## src/rtl/uart_pkg.sv

```systemverilog
// Shared UART constants and the receive-FIFO entry layout.
package uart_pkg;
  localparam int UART_DATA_W       = 8;
  localparam int UART_RXFIFO_DEPTH = 16;
  localparam int DROP_CNT_W        = 8;

  typedef struct packed {
    logic                   err;
    logic [UART_DATA_W-1:0] data;
  } rx_entry_t;
endpackage

```

## src/rtl/uart_fifo_mem.sv

```systemverilog
// Register-array storage: synchronous write port, asynchronous read port.
module uart_fifo_mem #(
  parameter int W      = 9,
  parameter int DEPTH  = 16,
  parameter int ADDR_W = 4
) (
  input  logic              clk,
  input  logic              wr_en,
  input  logic [ADDR_W-1:0] wr_addr,
  input  logic [W-1:0]      wr_data,
  input  logic [ADDR_W-1:0] rd_addr,
  output logic [W-1:0]      rd_data
);
  logic [W-1:0] mem [DEPTH];

  always_ff @(posedge clk) begin
    if (wr_en) mem[wr_addr] <= wr_data;
  end

  assign rd_data = mem[rd_addr];
endmodule

```

## src/rtl/uart_rx_fifo.sv

```systemverilog
// Receive buffer behind the UART receiver: edge-detected writes, FWFT
// valid/ready output, sticky overflow flag and saturating drop counter.
module uart_rx_fifo
  import uart_pkg::*;
#(
  parameter int DATA_W   = UART_DATA_W,
  parameter int DEPTH    = UART_RXFIFO_DEPTH,
  parameter int ADDR_W   = 4,
  parameter int AF_LEVEL = 12
) (
  input  logic                  clk,
  input  logic                  rst,
  input  logic [DATA_W-1:0]     rx_data,
  input  logic                  rx_vld,
  input  logic                  rx_err,
  output logic [DATA_W-1:0]     out_data,
  output logic                  out_err,
  output logic                  out_vld,
  input  logic                  out_rdy,
  output logic [ADDR_W:0]       count,
  output logic                  full,
  output logic                  empty,
  output logic                  almost_full,
  output logic                  ovf,
  output logic [DROP_CNT_W-1:0] drop_cnt,
  input  logic                  clr_ovf
);
  // Output handshake: an entry transfers on a clk edge where out_vld & out_rdy.
  logic              rx_vld_d;
  logic              armed;
  logic              wr_evt;
  logic              pop;
  logic              wr_acc;
  logic              ovf_evt;
  logic [ADDR_W-1:0] wr_ptr;
  logic [ADDR_W-1:0] rd_ptr;
  logic [DATA_W:0]   rd_entry;

  // armed stays low for the first edge after reset so an rx_vld already
  // high at release is treated as old, not as a new character.
  assign wr_evt  = rx_vld & ~rx_vld_d & armed;
  assign pop     = out_vld & out_rdy;
  assign wr_acc  = wr_evt & (~full | pop);
  assign ovf_evt = wr_evt & full & ~pop;

  assign full        = (count == (ADDR_W+1)'(DEPTH));
  assign empty       = (count == '0);
  assign almost_full = (count >= (ADDR_W+1)'(AF_LEVEL));
  assign out_vld     = ~empty;
  assign out_data    = out_vld ? rd_entry[DATA_W-1:0] : '0;
  assign out_err     = out_vld ? rd_entry[DATA_W] : 1'b0;

  uart_fifo_mem #(
    .W      (DATA_W + 1),
    .DEPTH  (DEPTH),
    .ADDR_W (ADDR_W)
  ) u_mem (
    .clk     (clk),
    .wr_en   (wr_acc),
    .wr_addr (wr_ptr),
    .wr_data ({rx_err, rx_data}),
    .rd_addr (rd_ptr),
    .rd_data (rd_entry)
  );

  always_ff @(posedge clk or negedge rst) begin
    if (!rst) begin
      rx_vld_d <= 1'b0;
      armed    <= 1'b0;
      wr_ptr   <= '0;
      rd_ptr   <= '0;
      count    <= '0;
    end else begin
      rx_vld_d <= rx_vld;
      armed    <= 1'b1;
      if (wr_acc) wr_ptr <= wr_ptr + 1'b1;
      if (pop)    rd_ptr <= rd_ptr + 1'b1;
      if (wr_acc && !pop)      count <= count + 1'b1;
      else if (pop && !wr_acc) count <= count - 1'b1;
    end
  end

  // Overflow set takes priority over a coincident clear.
  always_ff @(posedge clk or negedge rst) begin
    if (!rst) begin
      ovf      <= 1'b0;
      drop_cnt <= '0;
    end else if (ovf_evt) begin
      ovf <= 1'b1;
      if (clr_ovf)              drop_cnt <= DROP_CNT_W'(1);
      else if (drop_cnt != '1)  drop_cnt <= drop_cnt + 1'b1;
    end else if (clr_ovf) begin
      ovf      <= 1'b0;
      drop_cnt <= '0;
    end
  end
endmodule

```

## config.mk

```make
export PLATFORM = ihp-sg13g2
export DESIGN_NAME = uart_rx_fifo
export DESIGN_NICKNAME = d
export VERILOG_FILES = /design/src/rtl/uart_pkg.sv /design/src/rtl/uart_fifo_mem.sv /design/src/rtl/uart_rx_fifo.sv
export SDC_FILE = /design/constraint.sdc
export NUM_CORES = 1
export LEC_CHECK = 0
export ABC_AREA = 1
export BUFFER_PORTS_ARGS = -buffer_cell sg13g2_buf_1
export CORE_ASPECT_RATIO = 1.2
export CORE_MARGIN = 20
export CORE_UTILIZATION = 25
export DETAILED_ROUTE_END_ITERATION = 7
export HOLD_SLACK_MARGIN = 0.15
export PLACE_DENSITY_LB_ADDON = 0.12
export SYNTH_ARGS = -nofsm -noshare
export SYNTH_HDL_FRONTEND = slang
export SYNTH_HIERARCHICAL = 1
export SYNTH_SLANG_ARGS = --single-unit
```

## constraint.sdc

```tcl
create_clock -name clk -period 1.44 [get_ports clk]
set_input_delay 0.36 -clock clk [delete_from_list [all_inputs] [get_ports clk]]
set_output_delay 0.36 -clock clk [all_outputs]
set_load 0.005 [all_outputs]
```

==> results of run 1 <==
[worst min path at each step]
stage	from	to	slack, ps	cells after the start
after floorplan	rd_ptr[3]	rd_ptr[3]	260	1
after global placement	u_mem/mem[8][3]	u_mem/mem[8][3]	280	2
after detailed placement	u_mem/mem[10][7]	u_mem/mem[10][7]	280	2
after CTS	rx_data[3]	u_mem/mem[5][3]	160	3
after global routing	rx_data[4]	u_mem/mem[9][4]	160	3
final	rx_data[4]	u_mem/mem[5][4]	190	3
[stage by stage]
stage | hold WS [ps] | area (sq um)
5_1_grt | 158 | 20600
4_1_cts | 164 | 20200
3_5_place_dp | 277 | 18100
3_3_place_gp | 276 | 18100
2_1_floorplan | 258 | 16600
6_report | 192 | 20600
[where the power goes]
part	switching [mW]	internal, mW
clock network	1.64	3.31
logic	3.02	3.02
registers	0.545	8.35
total	5.20	14.7
[final cells by class]
cell class              count  area [sq um]
clock buffers              49          1500
clock inverters             8          43.5
fillers                  4076         40400
inverters                  79           481
multi-input cells         693          5950
flip-flops and latches    168          8240
tie cells                 145          1050
repair buffers            235          3280
[worst max-delay path: stages (launching register included)]
cell	delay, ps
dfrbpq_2	240
buf_8	110
buf_16	80
a21oi_1	60
nand2_1	80
nand3_1	90
nand3_1	160
nand2_2	80
nor2b_2	100
buf_2	70
[timing repair]
action | in CTS | in global routing
hold buffers | 6 | 0
pin swaps | 40 | 24
endpoints found under the setup margin | 11 | 27
endpoints found under the hold margin | 6 | 0
setup buffers | 10 | 11
gates resized for setup | 66 | 45
[layer usage]
metal | routed length, um | track usage | share of wire
Metal2 | 20100 | 0.142 | 0.56
Metal3 | 15100 | 0.0893 | 0.42
Metal4 | 468 | 0.00144 | 0.013
Metal5 | 0 | 0 | 0
[flip-flops by register name (all words and copies together) (netlist names)]
register,flops
u_mem/mem,144
drop_cnt,8
count,5
rd_ptr,4
wr_ptr,4
armed,1
ovf,1
rx_vld_d,1
[logic make-up after synthesis]
| kind of cell | after synthesis | synth area share |
|---|---|---|
| simple gates | 502 | 0.260 |
| compound gates | 180 | 0.105 |
| flops | 168 | 0.529 |
| buf+inv | 149 | 0.0947 |
| xor+xnor | 11 | 0.0103 |
| other cells | 2 | 0.000933 |
[cell usage after synthesis]
cell	instances	area [sq um]
nor3_1	3	27.2
nor3_2	2	32.7
inv_4	2	21.8
nand2_1	275	2000
tiehi	2	14.5
nor2b_1	11	99.8
xnor2_1	7	102
and3_1	1	12.7
nand2_2	6	65.3
nor2_1	41	298
buf_4	28	406
dfrbpq_1	168	8230
nor2_2	8	87.1
a21o_1	1	12.7
inv_1	74	403
inv_2	3	21.8
buf_1	12	87.1
buf_8	18	425
nand2b_1	45	408
nand3_1	105	953
o21ai_1	142	1290
buf_2	12	109
xor2_1	4	58.1
nand3b_1	2	25.4
and2_1	1	9.07
nand4_1	2	21.8
a21oi_1	37	336
==> out/qor.yml, run 1 <==
hold_viol: 0
worst_slack_ps: -377
synth_warnings: 4
seq_area_frac_synth: 0.529
place_ws_ps: -144
worstSkewPairLatency_ps: 380
wl_um: 35700
avgSynthCellArea_sq_um: 15.4
grt_first_pass_wirelength_um: 53300
total_power_mw: 19.9
taps: 0
rrSetupSlack_ps: 130
cts.htree.levels: 5
die_h_um: 313
rsz0062_at_grt: "yes"
clock-sinks: 168
cts_tree: "done"
dp_cells: 1296
required_ps: 1080
period_needed_ps: 1820
place_hpwl_um: 26900
drt_iter0_markers: 243
nNetsFinal: 1385
antenna_found_initial: 0
die_w_um: 268
core_sq_um: 60900
initial_utilization: 0.255
reg2reg_to: "u_mem/mem[3][2]"
io_pins: 41
endpoint_kind: "output pin"
globalplace.congestion: 0.497
postSynthCellCount: 1012
r2r_cells: 12
mostFrequentLayoutCells: "nand2_1, dfrbpq_1, tiehi"
path_clk_slew_ps: 30
routed-via-count: 7177
maxCapViolations: 0
drt_first_pass_iters: 6
setup_viol_count_final: 9
fp-row-count: 71
finClkSkew_ps: 6.54
die-area_sq_um: 83800
drc_errors: 0
max_freq_ghz: 0.550
startpoint: "rd_ptr[2]"
port_buffers: 40
vdd_drop_max_v: 0.0225
stdcell_count: 1377
p_per_area_nw_per_um2: 967
netlist_area_sq_um: 15500
layout-drive-gt1-share: 0.175
slew_headroom: 0.880
syn2layout_area_growth_pct: 32.2
cp-endpoint: "out_data[1]"
finalSetupTns_ps: -3090
cts_made_buffers: 49
final_core_util: 0.337
final-max-slew-violation-count: 0
status: "complete, but fails checks"
antenna_cells: 0
violations: "max-fanout violations, negative setup slack"
clock_path_buffers: 3
grt_overflow: 0
grt_max_degree: 17
final_common_cell: "nand2_1"
r2r_start: "count[1]"
synth_seq_cells: 168
ant_nets: 0
setup.worst_path.start_class: "flop"
timing.final.crit_share: 1.26
arrival_ps: 1460
hp-class: "in2reg"
worst_slew_pin_slew_ps: 302
path_max_fanout: 8
cellLeakagePower_nw: 2630
path_class: "reg2out"
drt-vias-per-instance: 5.21
global_route.usage.total: 0.0569
route.detailed.wl_per_inst_um: 25.9
drv_fanout: 1
yosysUniqueCellTypes: 27
grt_pass1_vias: 7375
cts-root-buf: "buf_8"
(Power assumes the default switching activity.)
==> inputs of run 2 (changes only) <==
- CORE_ASPECT_RATIO: 1.2 -> 1.5
==> out/qor.yml, run 2 (synthesis results as in run 1) <==
status: "complete, but fails checks"
violations: "max-fanout violations, negative setup slack"
path_cells: "buf_8, buf_2, a21oi_1, nand2_1, nand3_1, buf_4, nand3_1, nand2_2, nor2b_2, buf_2"
final_core_util: 0.342
regArea_sq_um: 8240
hp-class: "in2reg"
endpoint_kind: "output pin"
reg2reg_to: "u_mem/mem[15][2]"
path_max_fanout: 6
place_hpwl_um: 27000
p_int_mw: 16.3
final_area_sq_um: 21000
cts.htree.levels: 5
slew_headroom: 0.873
clock-sinks: 168
maxCapViolations: 0
fp-row-count: 80
taps: 0
place_area_sq_um: 18100
slowest_delay_ps: 230
grt_first_pass_wirelength_um: 52700
cellLeakagePower_nw: 2660
antenna_cells: 0
cp_top_family: "simple AND/OR/NAND/NOR gates"
setup.worst_path.start_class: "flop"
globalplace.congestion: 0.453
grt_overflow: 0
r2r_start: "count[0]"
initial_utilization: 0.253
period_needed_ps: 1740
port_buffers: 40
largest_reg_flops: 144
final-max-slew-violation-count: 0
finClkSkew_ps: 6.74
power_switching_mw: 5.36
power_frac_clock: 0.314
rrSetupSlack_ps: 100
path_class: "reg2out"
min_from: "rx_data[5]"
mostFrequentLayoutCells: "nand2_1, dfrbpq_1, tiehi"
global_route.usage.total: 0.0572
hold-worst-slack_ps: 245
worstSkewPairLatency_ps: 300
cp_slowest_cell: "dfrbpq_2"
core_sq_um: 61400
antenna_found_initial: 0
swShare: 0.248
clock_path_buffers: 3
max_freq_ghz: 0.575
io_pins: 41
total_power_mw: 21.6
dp_cells: 1292
grt_max_degree: 17
p_per_area_nw_per_um2: 1030
cts_made_buffers: 49
crit_buf_inv: 4
fillers: 4023
wl_um: 35100
multi_input_area_sq_um: 5950
ant_nets: 0
drv_fanout: 1
required_ps: 1080
reg_top3: "u_mem/mem: 144 flops, drop_cnt: 8 flops, count: 5 flops"
nNetsFinal: 1371
grt_pass1_vias: 7528
finalSetupTns_ps: -2390
rsz0062_at_grt: "yes"
drt_first_pass_iters: 4
route.detailed.wl_per_inst_um: 25.7
arrival_ps: 1380
timing.final.crit_share: 1.21
worst_slew_pin_slew_ps: 319
worst_slack_ps: -299
layout-drive-gt1-share: 0.172
path_clk_slew_ps: 20
cts-root-buf: "buf_16"
vdd_drop_max_v: 0.0243
p_comb_frac: 0.270
hold_viol: 0
regMostFlops: "u_mem/mem"
routed-via-count: 7159
hold_path_end: "u_mem/mem[9][5]"
setup_viol_count_final: 9
drc_errors: 0
die_h_um: 345
die-area_sq_um: 84200
syn2layout_area_growth_pct: 35.2
r2r_cells: 12
die_w_um: 244
sequentialPowerShare: 0.415
place_ws_ps: -278
cts_tree: "done"
drt-vias-per-instance: 5.25
stdcell_count: 1363
final_common_cell: "nand2_1"
drt_iter0_markers: 242
min_path_cells: 3
## run 2: cell type report
type	instances	area share
Clock inverter	8	0.00207
Multi-Input combinational cell	693	0.283
Inverter	79	0.0218
Clock buffer	49	0.106
Sequential cell	168	0.392
Timing Repair Buffer	221	0.145
Tie cell	145	0.0501
## run 2: what timing repair did
action,in CTS,in global routing
setup buffers,11,4
hold buffers,1,0
pin swaps,36,16
gates resized for setup,62,29
endpoints found under the setup margin,17,23
gates cloned,0,0
hold endpoints to repair,1,0
## run 2: worst max path at each step
stage | from | end | depth (start not counted)
after floorplan | rx_vld | u_mem/mem[14][7] | 11
after global placement | rx_vld | u_mem/mem[3][7] | 12
after detailed placement | rd_ptr[2] | out_data[0] | 12
after CTS | rd_ptr[0] | out_data[4] | 10
after global routing | rd_ptr[0] | out_data[4] | 10
final | rd_ptr[0] | out_data[4] | 10
## run 2: routing by layer
metal | track usage | part of all wire | routed length, um | vias to the layer above
Metal5 | 0 | 0 | 0 | -
Metal3 | 0.0837 | 0.39 | 13700 | 57
Metal1 | - | - | - | 3945
Metal2 | 0.151 | 0.59 | 20700 | 3157
Metal4 | 0.000676 | 0.019 | 651 | 0
## run 2: power groups by stage
stage / Clock (mW) / Sequential, mW / Combinational (mW)
global route: 7.12 / 9.13 / 6.54
detailed placement: 0 / 9.03 / 5.13
finish: 6.80 / 8.98 / 5.84
global placement: 0 / 9.02 / 5.14
CTS: 6.90 / 9.00 / 5.79
floorplan: 0 / 8.82 / 3.25
## run 2: worst register-to-register path, stage by stage, from the launching register on
cell      delay [ps]
dfrbpq_2         210
nor2_2            80
buf_1            100
nand4_1          150
nand2_2           80
inv_2             50
buf_1             70
and3_2           110
nand2_1           50
buf_4            110
buf_4            110
nand2_1           60
o21ai_1           50
==> inputs of run 3 (changes only) <==
- ABC_CLOCK_PERIOD_IN_PS: unset -> 1960
- clock period: 1.44 -> 1.96 ns (I/O delays scaled with it)
==> out/qor.yml, run 3 (synthesis results as in run 1) <==
max_freq_ghz: 0.537
status: "complete, but fails checks"
routed-via-count: 7150
die_w_um: 244
clock_path_buffers: 3
setup.worst_path.start_class: "flop"
grt_overflow: 0
core_sq_um: 61400
io_pins: 41
globalplace.congestion: 0.453
dr_wl_metal3_um: 13800
wl_um: 34700
worst_slew_pin_slew_ps: 310
ant_nets: 0
total_power_mw: 15.5
grt_first_pass_wirelength_um: 51900
place_hpwl_um: 26500
hp-class: "reg2reg"
wl_metal2_um: 20200
vdd_drop_max_v: 0.0252
drv_fanout: 1
port_buffers: 40
antenna_cells: 0
required_ps: 1470
rsz0062_at_grt: "yes"
taps: 0
timing.final.crit_share: 0.950
finalSetupTns_ps: 0
layout-drive-gt1-share: 0.130
die_h_um: 345
wl_metal4_um: 670
drt-vias-per-instance: 5.45
drt_iter0_markers: 329
p_per_area_nw_per_um2: 782
final_core_util: 0.323
initial_utilization: 0.253
regMostFlops: "u_mem/mem"
grt_max_degree: 17
reg_top3: "u_mem/mem: 144 flops, drop_cnt: 8 flops, count: 5 flops"
worstSkewPairLatency_ps: 300
maxCapViolations: 0
cts-root-buf: "buf_16"
global_route.usage.total: 0.0565
slew_headroom: 0.876
clock-sinks: 168
place_area_sq_um: 17000
hold_viol: 0
drt_first_pass_iters: 4
violations: "max-fanout violations"
path_clk_slew_ps: 20
path_max_fanout: 8
grt_pass1_vias: 7261
fp-row-count: 80
mostFrequentLayoutCells: "nand2_1, dfrbpq_1, tiehi"
r2r_cells: 10
highest_layer: "Metal5"
cts_made_buffers: 49
die-area_sq_um: 84200
largest_reg_flops: 144
setup_viol_count_final: 0
path_class: "reg2out"
antenna_found_initial: 0
arrival_ps: 1370
startpoint: "rd_ptr[2]"
drc_errors: 0
final-max-slew-violation-count: 0
cts_tree: "done"
route.detailed.wl_per_inst_um: 26.4
period_needed_ps: 1860
stdcell_count: 1312
final_common_cell: "nand2_1"
syn2layout_area_growth_pct: 27.4
dp_cells: 1247
cts.htree.levels: 5
nNetsFinal: 1320
endpoint_kind: "output pin"
r2r_start: "count[0]"
finClkSkew_ps: 5.89
rrSetupSlack_ps: 470
cp-endpoint: "out_data[5]"
reg2reg_to: "u_mem/mem[4][7]"
cellLeakagePower_nw: 2710
final_area_sq_um: 19800
-- run 3: layout make-up --
type | count | area, sq um
clock inverter | 8 | 43.5
tie | 145 | 1050
fill | 4098 | 41600
inverter | 79 | 459
clock buffer | 49 | 2220
multi-input combinational | 693 | 5910
sequential | 168 | 8230
timing repair buffer | 170 | 1900
-- run 3: layer usage --
layer | up-vias | GRT usage
Metal5 | - | 0
Metal4 | 2 | 0
Metal3 | 62 | 0.0825
Metal2 | 3250 | 0.151
Metal1 | 3836 | -
-- run 3: where the power goes --
part	internal, mW	switching [mW]	total, mW
clock network	3.63	1.38	5.01
registers	6.17	0.432	6.61
logic	1.82	2.06	3.88
total	11.6	3.87	15.5
-- run 3: how the worst min path moves through the flow --
stage / startpoint / to / slack (ps) / cells past startpoint
after CTS: rx_vld / rx_vld_d / 250 / 1
after global routing: rx_vld / rx_vld_d / 250 / 1
after global placement: u_mem/mem[2][5] / u_mem/mem[2][5] / 280 / 2
after floorplan: rd_ptr[3] / rd_ptr[3] / 260 / 1
after detailed placement: u_mem/mem[3][2] / u_mem/mem[3][2] / 280 / 2
final: u_mem/mem[0][5] / u_mem/mem[0][5] / 280 / 2
-- run 3: through the flow --
step / setup slack, ps / hold WS, ps
after floorplan: 478 / 258
after global placement: 123 / 275
after detailed placement: 114 / 279
after CTS: -21.2 / 249
after global routing: -42.9 / 252
final: 98.8 / 284
-- run 3: worst max-delay path, stage by stage, from the launching register on --
cell and delay [ps]:
dfrbpq_2 240, buf_8 120, buf_16 80, buf_8 80, o21ai_1 90, nand2_1 60, nand3_1 50, nand3_1 110
nand2_2 70, nor2b_2 100, buf_2 80
-- run 3: repair_timing --
action,CTS,global route
setup endpoints to repair,9,10
pin swaps,3,31
setup buffers,1,7
gates resized for setup,26,61
hold buffers,0,0
